File: config.mk
export PLATFORM = asap7
export DESIGN_NAME = serial_add_arb
export DESIGN_NICKNAME = d
export VERILOG_FILES = /design/src/rtl/serial_add_arb.sv
export SDC_FILE = /design/constraint.sdc
export NUM_CORES = 1
export LEC_CHECK = 0
export BUFFER_PORTS_ARGS = -buffer_cell BUFx2_ASAP7_75t_R
export CORE_ASPECT_RATIO = 1.25
export CORE_MARGIN = 1.5
export CORE_UTILIZATION = 50
export CORNER = TC
export DETAILED_ROUTE_END_ITERATION = 16
export HOLD_SLACK_MARGIN = 15.0
export PLACE_DENSITY = 0.85
export SYNTH_ARGS = -nofsm -noshare
export SYNTH_HDL_FRONTEND = slang
export SYNTH_SLANG_ARGS = --single-unit
File: constraint.sdc
# times in ps, capacitances in fF
create_clock -name clk -period 580 [get_ports clk]
set_input_delay 29 -clock clk [delete_from_list [all_inputs] [get_ports clk]]
set_output_delay 29 -clock clk [all_outputs]
set_load 5 [all_outputs]
File: src/rtl/serial_add_arb.sv
// Round-robin scheduler sharing one bit-serial adder among NREQ requesters.
// Optional completed-operation counter enabled by `SERIAL_ADD_ARB_OPCNT_EN.
`timescale 1ns/1ps

module serial_add_arb #(
    parameter int NREQ    = 4,
    parameter int WIDTH   = 8,
    parameter int ADD_LAT = 9
) (
    input  logic                    clk,
    input  logic                    rst_n,
    input  logic [NREQ-1:0]         req,
    input  logic [NREQ*WIDTH-1:0]   a_in,
    input  logic [NREQ*WIDTH-1:0]   b_in,
    output logic [NREQ-1:0]         ack,
    output logic [WIDTH-1:0]        rsp_data,
    output logic                    busy,
    output logic                    add_en,
    output logic [WIDTH-1:0]        add_a,
    output logic [WIDTH-1:0]        add_b,
    input  logic [WIDTH-1:0]        add_sum,
    output logic [15:0]             op_count
);

    localparam int IDX_W = $clog2(NREQ);
    localparam int LAT_W = $clog2(ADD_LAT);
    localparam logic [LAT_W-1:0] LAT_LAST = LAT_W'(ADD_LAT - 1);
    localparam logic [IDX_W-1:0] IDX_LAST = IDX_W'(NREQ - 1);

    typedef enum logic [1:0] {IDLE, LOAD, RUN, DONE} state_t;

    state_t             state_reg, state_next;
    logic [IDX_W-1:0]   rr_ptr_reg, rr_ptr_next;
    logic [IDX_W-1:0]   gnt_idx_reg, gnt_idx_next;
    logic [LAT_W-1:0]   lat_cnt_reg, lat_cnt_next;
    logic [WIDTH-1:0]   add_a_reg, add_a_next;
    logic [WIDTH-1:0]   add_b_reg, add_b_next;
    logic [WIDTH-1:0]   rsp_data_reg, rsp_data_next;

    logic [WIDTH-1:0]   a_arr [NREQ];
    logic [WIDTH-1:0]   b_arr [NREQ];
    logic [IDX_W-1:0]   rot_idx [NREQ];
    logic [NREQ-1:0]    rot_req;
    logic [IDX_W-1:0]   pick_idx;

    // rot_req[k] is the request k positions above rr_ptr (mod NREQ)
    for (genvar gi = 0; gi < NREQ; gi++) begin : g_req
        logic [IDX_W:0] pos_sum;

        assign a_arr[gi]   = a_in[gi*WIDTH +: WIDTH];
        assign b_arr[gi]   = b_in[gi*WIDTH +: WIDTH];
        assign pos_sum     = {1'b0, rr_ptr_reg} + (IDX_W+1)'(gi);
        assign rot_idx[gi] = (pos_sum >= (IDX_W+1)'(NREQ))
                             ? IDX_W'(pos_sum - (IDX_W+1)'(NREQ))
                             : pos_sum[IDX_W-1:0];
        assign rot_req[gi] = req[rot_idx[gi]];
        assign ack[gi]     = (state_reg == DONE) && (gnt_idx_reg == IDX_W'(gi));
    end

    // Descending scan so the lowest rotated offset wins
    always_comb begin
        pick_idx = rr_ptr_reg;
        for (int k = NREQ - 1; k >= 0; k--) begin
            if (rot_req[k]) begin
                pick_idx = rot_idx[k];
            end
        end
    end

    always_comb begin
        state_next    = state_reg;
        rr_ptr_next   = rr_ptr_reg;
        gnt_idx_next  = gnt_idx_reg;
        lat_cnt_next  = lat_cnt_reg;
        add_a_next    = add_a_reg;
        add_b_next    = add_b_reg;
        rsp_data_next = rsp_data_reg;
        busy          = 1'b0;
        add_en        = 1'b0;

        case (state_reg)
            IDLE: begin
                if (|req) begin
                    gnt_idx_next = pick_idx;
                    add_a_next   = a_arr[pick_idx];
                    add_b_next   = b_arr[pick_idx];
                    state_next   = LOAD;
                end
            end
            LOAD: begin
                busy         = 1'b1;
                add_en       = 1'b1;
                lat_cnt_next = '0;
                state_next   = RUN;
            end
            RUN: begin
                busy = 1'b1;
                if (lat_cnt_reg == LAT_LAST) begin
                    rsp_data_next = add_sum;
                    state_next    = DONE;
                end else begin
                    lat_cnt_next = lat_cnt_reg + LAT_W'(1);
                end
            end
            DONE: begin
                busy        = 1'b1;
                rr_ptr_next = (gnt_idx_reg == IDX_LAST) ? '0 : gnt_idx_reg + IDX_W'(1);
                state_next  = IDLE;
            end
            default: state_next = IDLE;
        endcase
    end

    always_ff @(posedge clk or negedge rst_n) begin
        if (!rst_n) begin
            state_reg    <= IDLE;
            rr_ptr_reg   <= '0;
            gnt_idx_reg  <= '0;
            lat_cnt_reg  <= '0;
            add_a_reg    <= '0;
            add_b_reg    <= '0;
            rsp_data_reg <= '0;
        end else begin
            state_reg    <= state_next;
            rr_ptr_reg   <= rr_ptr_next;
            gnt_idx_reg  <= gnt_idx_next;
            lat_cnt_reg  <= lat_cnt_next;
            add_a_reg    <= add_a_next;
            add_b_reg    <= add_b_next;
            rsp_data_reg <= rsp_data_next;
        end
    end

    assign add_a    = add_a_reg;
    assign add_b    = add_b_reg;
    assign rsp_data = rsp_data_reg;

`ifdef SERIAL_ADD_ARB_OPCNT_EN
    logic [15:0] op_count_reg;

    always_ff @(posedge clk or negedge rst_n) begin
        if (!rst_n) begin
            op_count_reg <= '0;
        end else if (state_reg == DONE) begin
            op_count_reg <= op_count_reg + 16'd1;
        end
    end

    assign op_count = op_count_reg;
`else
    assign op_count = '0;
`endif

endmodule

# Word-level counts from Yosys, hierarchy flattened
# Cells that the tools add are included.
# op_classes
addsub,9
magnitude_cmp,9
n_eq_ne,10
muxes,30
n_bitwise,1
reduce_logical,13
# ops
operator,count
8-bit binary-select mux with 2-bit select,2
8-bit two-way mux,4
2-bit two-way mux,11
3-bit greater-or-equal comparator (second input constant),4
2-bit by 3-bit less-than comparator with 1-bit output (second input constant),4
1-bit binary-select mux with 2-bit select,4
2-bit equality test (second input constant),4
2-bit one-hot mux with 4 select lines,1
4-bit one-hot mux with 2 select lines,1
2-bit AND reduction,4
2-bit by 1-bit subtractor with 2-bit output (second input constant),4
2-bit by 2-bit adder with 3-bit output (second input constant),2
1-bit two-way mux,6
2-bit inequality test (second input constant),3
4-bit by 1-bit adder with 4-bit output (second input constant),1
2-bit by 1-bit equality test with 1-bit output (second input constant),2
4-bit equality test (second input constant),1
1-bit logical AND,4
2-bit zero test,2
4-bit two-way mux,1
4-bit OR reduction,1
2-bit by 1-bit adder with 3-bit output (second input constant),1
2-bit by 3-bit greater-or-equal comparator with 1-bit output (second input constant),1
2-bit inverter with 3-bit output,1
3 further kinds,3
# word_totals
ff_bits,34
input_bits,78
output_inout_bits,46
word_cells,79

# Depth between registers and ports, before layout
# Gate-level depths: netlist of the first run.
# logic_depth
depth_word,13
mapped_depth,8

# Worst setup path after synthesis of the first run
# OpenSTA, ideal clock, no wires.
# synth_path
path_type,flip-flop to flip-flop
start,register rr_ptr_reg[1]
end,"register add_a_reg[7], in the netlist add_a[7]"
arrival_ps,268.4
required_ps,555.3
path_slack_ps,286.9
path_stages_with_launch,8
period_less_slack_ps,293.1
path_cell_list,DFFASRHQNx1 INVx2 AO32x1 AOI221x1 BUFx6f OA211x2 AO222x2 AOI21x1
# synth_via
elab_chain_cells,13
word_cells_on_any_way,31
cone_classes,add/sub (7); order compare (4); mux (19); bitwise (1)
# synth_rtl
element,line,rtl
"start, declared",33,"logic [IDX_W-1:0] rr_ptr_reg, rr_ptr_next;"
"start signal, assigned",125,rr_ptr_reg <= rr_ptr_next;
2-bit by 2-bit adder with 3-bit output,52,"assign pos_sum = {1'b0, rr_ptr_reg} + (IDX_W+1)'(gi);"
3-bit greater-or-equal comparator / 2-bit by 1-bit subtractor with 2-bit output (equally long branches),"53, 54",
2-bit two-way mux,54,? IDX_W'(pos_sum - (IDX_W+1)'(NREQ))
1-bit binary-select mux with 2-bit select,56,assign rot_req[gi] = req[rot_idx[gi]];
1-bit two-way mux (not written as such),56,
2-bit two-way mux (3 in a row),64,if (rot_req[k]) begin
2-bit two-way mux *,64,
2-bit inverter with 3-bit output (not written as such) *,85,add_a_next = a_arr[pick_idx];
8-bit binary-select mux with 2-bit select *,85,
8-bit two-way mux (not written as such) * (2 in a row),85,
"end signal, assigned",128,add_a_reg <= add_a_next;
"end, declared",36,"logic [WIDTH-1:0] add_a_reg, add_a_next;"
# Every way passes the cells marked *; elsewhere a longest branch is shown, timed or not. The select of a mux whose other input is x is not followed.
# A chain may end at the register's enable or synchronous reset.

# Worst setup path in the final report of the first run
# Ends and elaborated chain as after synthesis.

==> results of run 1 <==
==> Yosys cell counts (2+ instances only) <==
master and instances:
AND2x2 17, AND3x1 6, AND4x1 10, AO21x1 10
AO221x1 4, AO221x2 2, AO32x1 3, AOI21x1 12
AOI221x1 11, BUFx2 26, BUFx6f 4, DFFASRHQNx1 34
INVx1 38, NAND2x1 34, NOR2x1 6, OA211x2 7
OA21x2 11, OAI21x1 2, OR2x2 7, OR3x1 3
OR4x1 3, OR5x1 2
==> power by group through the flow <==
stage	Combinational (mW)	Sequential (mW)	Clock [mW]
detailed placement	0.296	0.160	0
global placement	0.292	0.160	0
floorplan	0.262	0.150	0
finish	0.310	0.159	0.0491
global route	0.323	0.161	0.0516
CTS	0.308	0.158	0.0497
==> area by class of cell <==
cell class	count	area, µm²	share of cell area (%)
multi-input cells	158	17.22	35.78
inverters	39	1.720	3.575
flip-flops and latches	34	12.89	26.78
repair buffers	154	11.24	23.36
clock buffers	8	0.8894	1.848
well taps	68	1.983	4.120
tie cells	50	2.187	4.544
==> per-layer routing <==
layer | up-vias | routed length, µm | GRT usage (%)
M1 | 1188 | - | -
M2 | 1636 | 305 | 17.01
M3 | 261 | 446 | 17.84
M4 | 73 | 103 | 3.073
M5 | 0 | 67 | 3.666
M6 | 0 | 0 | 0
M7 | - | 0 | 0
==> how the worst max path moves through the flow <==
stage,startpoint,end,slack (ps),cells past startpoint
2_1_floorplan,rr_ptr_reg[1]$_DFFE_PN0P_,add_a[7]$_DFFE_PN0P_,287,7
3_3_place_gp,state_reg[1]$_DFFE_PN0P_,add_a[5]$_DFFE_PN0P_,191,3
3_5_place_dp,state_reg[1]$_DFFE_PN0P_,add_a[5]$_DFFE_PN0P_,183,3
4_1_cts,rr_ptr_reg[1]$_DFFE_PN0P_,add_a[7]$_DFFE_PN0P_,177,7
5_1_grt,rr_ptr_reg[1]$_DFFE_PN0P_,add_a[7]$_DFFE_PN0P_,161,7
6_report,rr_ptr_reg[1]$_DFFE_PN0P_,add_a[7]$_DFFE_PN0P_,176,7
==> per-stage QoR <==
stage	hold WS [ps]	instances	worst slack (ps)
final	17.88	511	175.9
after floorplan	7.837	313	286.9
after detailed placement	56.37	457	182.7
after CTS	15.05	506	177.2
after global routing	15.23	511	160.9
after global placement	56.09	457	191.0
==> worst register-to-register path: stages (launching register included) <==
cell and delay (ps):
DFFASRHQNx1 78, INVx2 23, AO21x1 25, AOI221x1 104, OA211x2 81, AO222x2 43
BUFx2 21, AOI21x1 11
==> cell families after synthesis <==
logic type | count (synthesis) | synth area share, %
AO/OA/AOI/OAI | 67 | 25.30
XOR/XNOR | 2 | 0.9232
AND/OR/NAND/NOR | 89 | 23.33
buffers and inverters | 71 | 13.09
flip-flops | 34 | 37.10
other | 2 | 0.2518
==> reports/qor.csv, run 1 <==
stage,metric,value,unit
status,status,completed,
grt,grt_pass1_vias,3068,
finish,mostFrequentLayoutCell,BUFx2,
hold_path,hp-class,input port to flop,
finish,drive_gt1_share,47.63,%
grt,overflow,0,
finish,syn2layout_area_growth,38.52,%
cts,htree_levels,2,
finish,layout_common_cells,"BUFx2, INVx1, NAND2x1, DFFASRHQNx1, TIEHIx1",
timing,rsz0062_at_grt,no,
job,drv_cap,0,
timing,fin_tns_setup,0,ps
floorplanning,core_area,67.91,µm²
timing,fin_crit,404.1,ps
worst_setup_path,max_stage_delay,104,ps
cts,cts-root-buf,BUFx2,
worst_setup_path,required,613,ps
yosys,synth.distinct_cells,35,
worst_setup_path,cp_slowest_cell,AOI221x1,
worst_setup_path,worstReg2RegEnd,add_a[7]$_DFFE_PN0P_,
cts,cts_setup_buffers,0,
yosys,ys_seq_area_share,37.10,%
hold_path,hold_end,add_a[5]$_DFFE_PN0P_,
worst_setup_path,endpoint_kind,flop,
power_and_ir_drop,powerDensity,10760,nW/µm²
grt,grt_usage,8.527,%
floorplanning,die_w,10.46,µm
worst_setup_path,cp_cell_sequence,"INVx2, AO21x1, AOI221x1, OA211x2, AO222x2, BUFx2, AOI21x1",
place,dp_hpwl,680.1,µm
hold_path,hp-start,a_in[21],
finish,final_util,70.87,%
floorplanning,start_util,51.16,%
timing,finalMaxSlewViolations,0,
place,dpl_cell_area,43.89,µm²
hold_path,min_path_cells,3,
power_and_ir_drop,power.switching,239.0,µW
power_and_ir_drop,p_leak,31.51,nW
yosys,synth_ff_type,DFFASRHQNx1,
yosys,syn_inst,265,
cts,postCtsHoldBufs,41,
yosys,synth_area_per_cell,0.1311,µm²
detailed_routing,drtPass1Iterations,4,
power_and_ir_drop,seqPwrFrac,30.7,%
power_and_ir_drop,p_int,278.9,µW
power_and_ir_drop,pwr-share-comb,59.9,%
timing,fin_crit_sh,69.67,%
worst_setup_path,critical_path_class,flop to flop,
cts,clkTransAtPathRegs,34,ps
cts,cts_tree,built,
finish,antennaDiodeCount,0,
worst_setup_path,r2r_cells,7,
floorplanning,dieArea,128.8,µm²
detailed_routing,drc,0,
detailed_routing,route.vias.total,3158,
detailed_routing,vias_per_cell,6.180,
floorplanning,ios,124,
detailed_routing,wirelength,923,µm
detailed_routing,wl_per_cell,1.806,µm
worst_setup_path,critPathArrivalTime,437,ps
timing,fmax,2475,MHz
grt,grt_pass1_wl,1418,µm
worst_setup_path,cp_num_buf_inv,2,
cts,clock_latency,52,ps
yosys,synthTopCellsByArea,"DFFASRHQNx1, NAND2x1, AOI221x1",
power_and_ir_drop,finalPower,517.9,µW
timing,relSlewSlack,28.91,%
place,routabilityCongestion,0.5577,
yosys,ys_warn_count,1,
grt,grt_max_degree,35,
worst_setup_path,crit_family,compound AO/OA/AOI/OAI gates,
power_and_ir_drop,switching_share,46.14,%
cts,ctsResizeCount,0,
yosys,ys_ff_latch,34,
cts,clock-sinks,34,
cts,cts_buffers,5,
detailed_routing,ant_nets,0,
floorplanning,core.rowCount,34,
finish,stdcell_area,48.13,µm²
power_and_ir_drop,p_clk_share,9.5,%
detailed_routing,drtIter0Drc,58,
power_and_ir_drop,peakVddDrop,2186,µV
timing,report.final.setup_viol,0,
finish,fill_cells,360,
yosys,post_synth_instance_area,34.74,µm²
yosys,yosysTopAreaCellShare,37.10,%
timing,finalHoldViolCount,0,
worst_setup_path,worstSetupStartpointType,flop,
worst_setup_path,cp_max_fo,21,
floorplanning,die_h,12.32,µm
yosys,synthArstFlopShare,100.0,%
place,portBuffers,107,
finish,layout.nets,520,
worst_setup_path,reg2reg_from,rr_ptr_reg[1]$_DFFE_PN0P_,
worst_setup_path,r2r_slack,176,ps
timing,fin_skew,4.765,ps
cts,cts_buffer_depth,2,
yosys,yosysTopAreaCell,DFFASRHQNx1,
timing,tightestPinTransition,227.5,ps
(Power assumes the default switching activity.)
==> inputs of run 2 (changes only) <==
--- a/config.mk
+++ b/config.mk
@@ -8,11 +8,11 @@
 export BUFFER_PORTS_ARGS = -buffer_cell BUFx2_ASAP7_75t_R
 export CORE_ASPECT_RATIO = 1.25
 export CORE_MARGIN = 1.5
-export CORE_UTILIZATION = 50
+export CORE_UTILIZATION = 49
 export CORNER = TC
 export DETAILED_ROUTE_END_ITERATION = 16
 export HOLD_SLACK_MARGIN = 15.0
-export PLACE_DENSITY = 0.85
+export PLACE_DENSITY = 0.83
 export SYNTH_ARGS = -nofsm -noshare
 export SYNTH_HDL_FRONTEND = slang
 export SYNTH_SLANG_ARGS = --single-unit
==> constraint.sdc (replaced) <==
# times in ps, capacitances in fF
create_clock -name clk -period 390 [get_ports clk]
set_input_delay 19.5 -clock clk [delete_from_list [all_inputs] [get_ports clk]]
set_output_delay 19.5 -clock clk [all_outputs]
set_load 5 [all_outputs]
==> reports/qor.csv, run 2 (synthesis results as in run 1) <==
stage,metric,value,unit
cts,postCtsHoldBufs,62,
worst_setup_path,worst-path-stages,8,
worst_setup_path,cp_cell_sequence,"INVx2, AO21x1, AO221x2, AOI211x1, AO222x2, BUFx2, AOI21x1, BUFx2",
timing,fin_crit_sh,90.37,%
timing,tightestPinTransition,155.2,ps
floorplanning,core.rowCount,34,
detailed_routing,route.vias.total,3246,
grt,grt_max_degree,35,
hold_path,min_path_cells,4,
worst_setup_path,cp_max_fo,21,
cts,clkTransAtPathRegs,34,ps
finish,stdcell_area,50.45,µm²
detailed_routing,ant_nets,0,
detailed_routing,wirelength,946,µm
timing,fin_tns_setup,0,ps
finish,seqCellArea,12.89,µm²
finish,syn2layout_area_growth,45.20,%
finish,fill_cells,369,
floorplanning,dieArea,130.7,µm²
cts,htree_levels,2,
finish,multiInputGateArea,17.22,µm²
place,dpl_cell_area,44.29,µm²
timing,relSlewSlack,51.51,%
cts,cts-root-buf,BUFx2,
status,status,completed,
worst_setup_path,crit_family,compound AO/OA/AOI/OAI gates,
cts,cts_setup_buffers,0,
worst_setup_path,crit_end,add_a[7]$_DFFE_PN0P_,
finish,final_util,73.21,%
worst_setup_path,worstReg2RegEnd,add_a[7]$_DFFE_PN0P_,
worst_setup_path,reg2reg_from,rr_ptr_reg[1]$_DFFE_PN0P_,
worst_setup_path,critical_path_class,flop to flop,
finish,layout.nets,551,
floorplanning,ios,124,
worst_setup_path,max_stage_delay,78,ps
worst_setup_path,cp_num_buf_inv,3,
job,drv_cap,0,
detailed_routing,drtIter0Drc,75,
finish,antennaDiodeCount,0,
worst_setup_path,required,427,ps
timing,rsz0062_at_grt,no,
power_and_ir_drop,p_leak,33.91,nW
timing,fmax,2837,MHz
worst_setup_path,worst_setup_path_startpoint,rr_ptr_reg[1]$_DFFE_PN0P_,
worst_setup_path,cp_slowest_cell,DFFASRHQNx1,
grt,overflow,0,
timing,report.final.setup_viol,0,
place,portBuffers,107,
worst_setup_path,worstSetupStartpointType,flop,
place,dp_hpwl,688.1,µm
cts,clock_latency,53,ps
worst_setup_path,r2r_slack,38,ps
detailed_routing,vias_per_cell,5.989,
power_and_ir_drop,powerDensity,15850,nW/µm²
worst_setup_path,critPathArrivalTime,389,ps
floorplanning,core_area,68.91,µm²
cts,cts_buffers,5,
detailed_routing,drtPass1Iterations,3,
worst_setup_path,endpoint_kind,flop,
timing,finalHoldViolCount,0,
cts,cts_buffer_depth,2,
finish,mostFrequentLayoutCell,BUFx2,
floorplanning,die_h,12.41,µm
finish,layout_common_cells,"BUFx2, INVx1, NAND2x1, DFFASRHQNx1, TIEHIx1",
grt,grt_pass1_vias,3077,
timing,finalMaxSlewViolations,0,
power_and_ir_drop,peakVddDrop,3836,µV
detailed_routing,wl_per_cell,1.745,µm
detailed_routing,drc,0,
worst_setup_path,r2r_cells,8,
floorplanning,start_util,50.42,%
hold_path,hp-class,input port to flop,
cts,ctsResizeCount,0,
grt,grt_usage,8.351,%
timing,fin_crit,352.5,ps
timing,fin_skew,5.673,ps
grt,grt_pass1_wl,1421,µm
floorplanning,die_w,10.53,µm
place,routabilityCongestion,0.5589,
cts,clock-sinks,34,
cts,cts_tree,built,
finish,drive_gt1_share,51.05,%
worst_setup_path,critPathMostFrequentCell,BUFx2,
==> run 2: changes by cell type in the layout (fill, tap and decap cells not counted), sizes merged <==
cell / previous run / this run
BUF: 162 / 192
INV: 39 / 40
==> run 2: worst min path at each step <==
stage | from | end
2_1_floorplan | rst_n | add_a[0]$_DFFE_PN0P_
3_3_place_gp | add_sum[4] | rsp_data[4]$_DFFE_PN0P_
6_report | a_in[6] | add_a[6]$_DFFE_PN0P_
5_1_grt | add_sum[2] | rsp_data[2]$_DFFE_PN0P_
4_1_cts | a_in[14] | add_a[6]$_DFFE_PN0P_
3_5_place_dp | add_sum[1] | rsp_data[1]$_DFFE_PN0P_
==> run 2: report_power, final <==
group / switching, mW / internal [mW]
clock network: 0.0370 / 0.0335
logic: 0.278 / 0.219
registers: 0.0504 / 0.181
==> run 2: area by class of cell <==
cell class | count | share of cell area (%)
clock buffer | 7 | 1.474
multi-input combinational | 158 | 34.13
timing repair buffer | 185 | 26.99
inverter | 39 | 3.410
clock inverter | 1 | 0.1734
sequential | 34 | 25.55
tap | 68 | 3.931
tie | 50 | 4.335
==> run 2: metrics by stage <==
stage,instances,hold slack (ps),power (mW),worst slack [ps]
after global placement,461,46.66,0.6796,78.14
final,542,16.10,0.7997,37.54
after global routing,542,15.18,0.8269,25.09
after detailed placement,461,46.77,0.6847,73.17
after floorplan,313,-1.663,0.6129,96.88
after CTS,531,15.08,0.7937,39.25
==> run 2: tightest hold or removal path: stages <==
cell	delay, ps
BUFx2	16
NAND2x1	11
AND4x1	30
AOI221x1	12
==> run 2: metal layers <==
layer | global-route usage (%) | part of all wire [%] | wire length, µm
M5 | 4.309 | 9.5 | 90
M6 | 0 | 0 | 0
M3 | 17.73 | 50 | 469
M7 | 0 | 0 | 0
M4 | 2.748 | 8.8 | 83
M2 | 15.90 | 32 | 302
==> inputs of run 3 (changes only) <==
==> config.mk (replaced) <==
export PLATFORM = asap7
export DESIGN_NAME = serial_add_arb
export DESIGN_NICKNAME = d
export VERILOG_FILES = /design/src/rtl/serial_add_arb.sv
export SDC_FILE = /design/constraint.sdc
export NUM_CORES = 1
export LEC_CHECK = 0
export CORE_ASPECT_RATIO = 1.25
export CORE_MARGIN = 1.5
export CORE_UTILIZATION = 50
export CORNER = TC
export DETAILED_ROUTE_END_ITERATION = 16
export DONT_BUFFER_PORTS = 1
export HOLD_SLACK_MARGIN = 15.0
export PLACE_DENSITY = 0.69
export SYNTH_ARGS = -nofsm -noshare
export SYNTH_HDL_FRONTEND = slang
export SYNTH_SLANG_ARGS = --single-unit
==> reports/qor.csv, run 3 (synthesis results as in run 1) <==
stage,metric,value,unit
status,status,completed,
place,dpl_cell_area,36.46,µm²
timing,setup_slack,33.73,ps
timing,report.final.setup_viol,0,
power_and_ir_drop,pwr-share-comb,61.0,%
finish,layout.nets,461,
worst_setup_path,crit_end,add_a[6]$_DFFE_PN0P_,
finish,stdcell_area,43.99,µm²
floorplanning,core_area,67.91,µm²
cts,cts_buffers,5,
power_and_ir_drop,powerDensity,17890,nW/µm²
floorplanning,dieArea,128.8,µm²
floorplanning,ios,124,
detailed_routing,drtIter0Drc,34,
finish,final_util,64.77,%
detailed_routing,drtPass1Iterations,4,
timing,relSlewSlack,52.22,%
finish,mostFrequentLayoutCell,BUFx2,
floorplanning,core.rowCount,34,
finish,final_cells,452,
place,routabilityCongestion,0.5221,
power_and_ir_drop,p_int,429.4,µW
detailed_routing,ant_nets,0,
timing,rsz0062_at_grt,no,
worst_setup_path,reg2reg_from,rr_ptr_reg[1]$_DFFE_PN0P_,
grt,grt_max_degree,35,
finish,drive_gt1_share,39.58,%
grt,overflow,0,
power_and_ir_drop,p_leak,27.71,nW
timing,fin_tns_setup,0,ps
hold_path,hp-class,input port to flop,
floorplanning,die_w,10.46,µm
worst_setup_path,endpoint_kind,flop,
timing,fmax,2807,MHz
power_and_ir_drop,finalPower,786.9,µW
timing,fin_crit_sh,91.35,%
worst_setup_path,required,439,ps
cts,postCtsHoldBufs,86,
floorplanning,start_util,51.16,%
detailed_routing,route.vias.total,2842,
power_and_ir_drop,peakVddDrop,3055,µV
detailed_routing,m4_length,81,µm
worst_setup_path,critPathArrivalTime,405,ps
detailed_routing,vias_per_cell,6.288,
worst_setup_path,worst_setup_path_startpoint,rr_ptr_reg[1]$_DFFE_PN0P_,
cts,clkTransAtPathRegs,32,ps
cts,cts-root-buf,BUFx2,
worst_setup_path,critical_path_class,flop to flop,
grt,grt_pass1_wl,1318,µm
cts,clock-sinks,34,
place,portBuffers,0,
timing,fin_crit,356.3,ps
timing,fin_skew,3.656,ps
grt,grt_usage,7.900,%
place,dp_hpwl,626.9,µm
detailed_routing,wl_per_cell,1.916,µm
worst_setup_path,worstReg2RegEnd,add_a[6]$_DFFE_PN0P_,
worst_setup_path,r2r_slack,34,ps
timing,finalMaxSlewViolations,0,
place,dpl.cell_count,353,
cts,cts_tree,built,
cts,clock_latency,51,ps
power_and_ir_drop,power.switching,357.5,µW
power_and_ir_drop,p_clk_share,9.3,%
detailed_routing,drc,0,
detailed_routing,wirelength,866,µm
finish,fill_cells,370,
finish,layout_common_cells,"BUFx2, INVx1, NAND2x1, DFFASRHQNx1, TIEHIx1",
cts,cts_buffer_depth,2,
timing,tightestPinTransition,152.9,ps
cts,htree_levels,2,
timing,finalHoldViolCount,0,
cts,ctsResizeCount,0,
power_and_ir_drop,switching_share,45.43,%
worst_setup_path,cp_max_fo,21,
detailed_routing,wirelength_m2,280,µm
timing,whs,16.65,ps
worst_setup_path,r2r_cells,9,
finish,antennaDiodeCount,0,
power_and_ir_drop,seqPwrFrac,29.7,%
finish,syn2layout_area_growth,26.61,%
job,drv_cap,0,
cts,cts_setup_buffers,0,
detailed_routing,wl_m3,407,µm
grt,grt_pass1_vias,2781,
place,dp_slack,74.05,ps
hold_path,hp-start,b_in[8],
worst_setup_path,worstSetupStartpointType,flop,
floorplanning,die_h,12.32,µm
[run 3: changes by cell type in the layout (fill, tap and decap cells not counted), sizes merged]
| cell | before | now |
|---|---|---|
| BUF | 192 | 103 |
| INV | 40 | 39 |
[run 3: per-layer routing]
layer  vias up  track usage [%]  part of all wire, %
M7           -                0                    0
M6           0                0                    0
M5           0            5.370                   11
M4          78            2.793                  9.4
M3         220            15.68                   47
M2        1474            15.08                   32
M1        1070                -                    -
[run 3: layout make-up]
| type | count | area, µm² | share of cell area (%) |
|---|---|---|---|
| inverters | 39 | 1.720 | 3.911 |
| clock buffers | 8 | 0.8894 | 2.022 |
| multi-input cells | 158 | 17.22 | 39.14 |
| flip-flops and latches | 34 | 12.89 | 29.30 |
| repair buffers | 95 | 7.100 | 16.14 |
| well taps | 68 | 1.983 | 4.508 |
| tie cells | 50 | 2.187 | 4.972 |
[run 3: worst max-delay path, stage by stage (launching register included)]
cell and delay [ps]:
DFFASRHQNx1 76, INVx2 20, AO32x1 35, AO221x2 71
BUFx6f 43, NAND2x1 14, AND4x1 30, BUFx2 19
AOI221x1 11, BUFx2 29
[run 3: worst min path at each step]
stage	endpoint	depth (start not counted)
after detailed placement	add_a[2]$_DFFE_PN0P_	0
final	add_b[0]$_DFFE_PN0P_	4
after floorplan	add_a[0]$_DFFE_PN0P_	0
after CTS	add_a[1]$_DFFE_PN0P_	4
after global routing	rsp_data[5]$_DFFE_PN0P_	4
after global placement	add_a[2]$_DFFE_PN0P_	0
[run 3: power groups by stage]
stage          Combinational, mW  Sequential, mW  Clock (mW)
6_report                   0.480           0.234      0.0730
3_5_place_dp               0.388           0.236           0
2_1_floorplan              0.389           0.224           0
3_3_place_gp               0.386           0.236           0
4_1_cts                    0.477           0.234      0.0737
5_1_grt                    0.502           0.238      0.0770
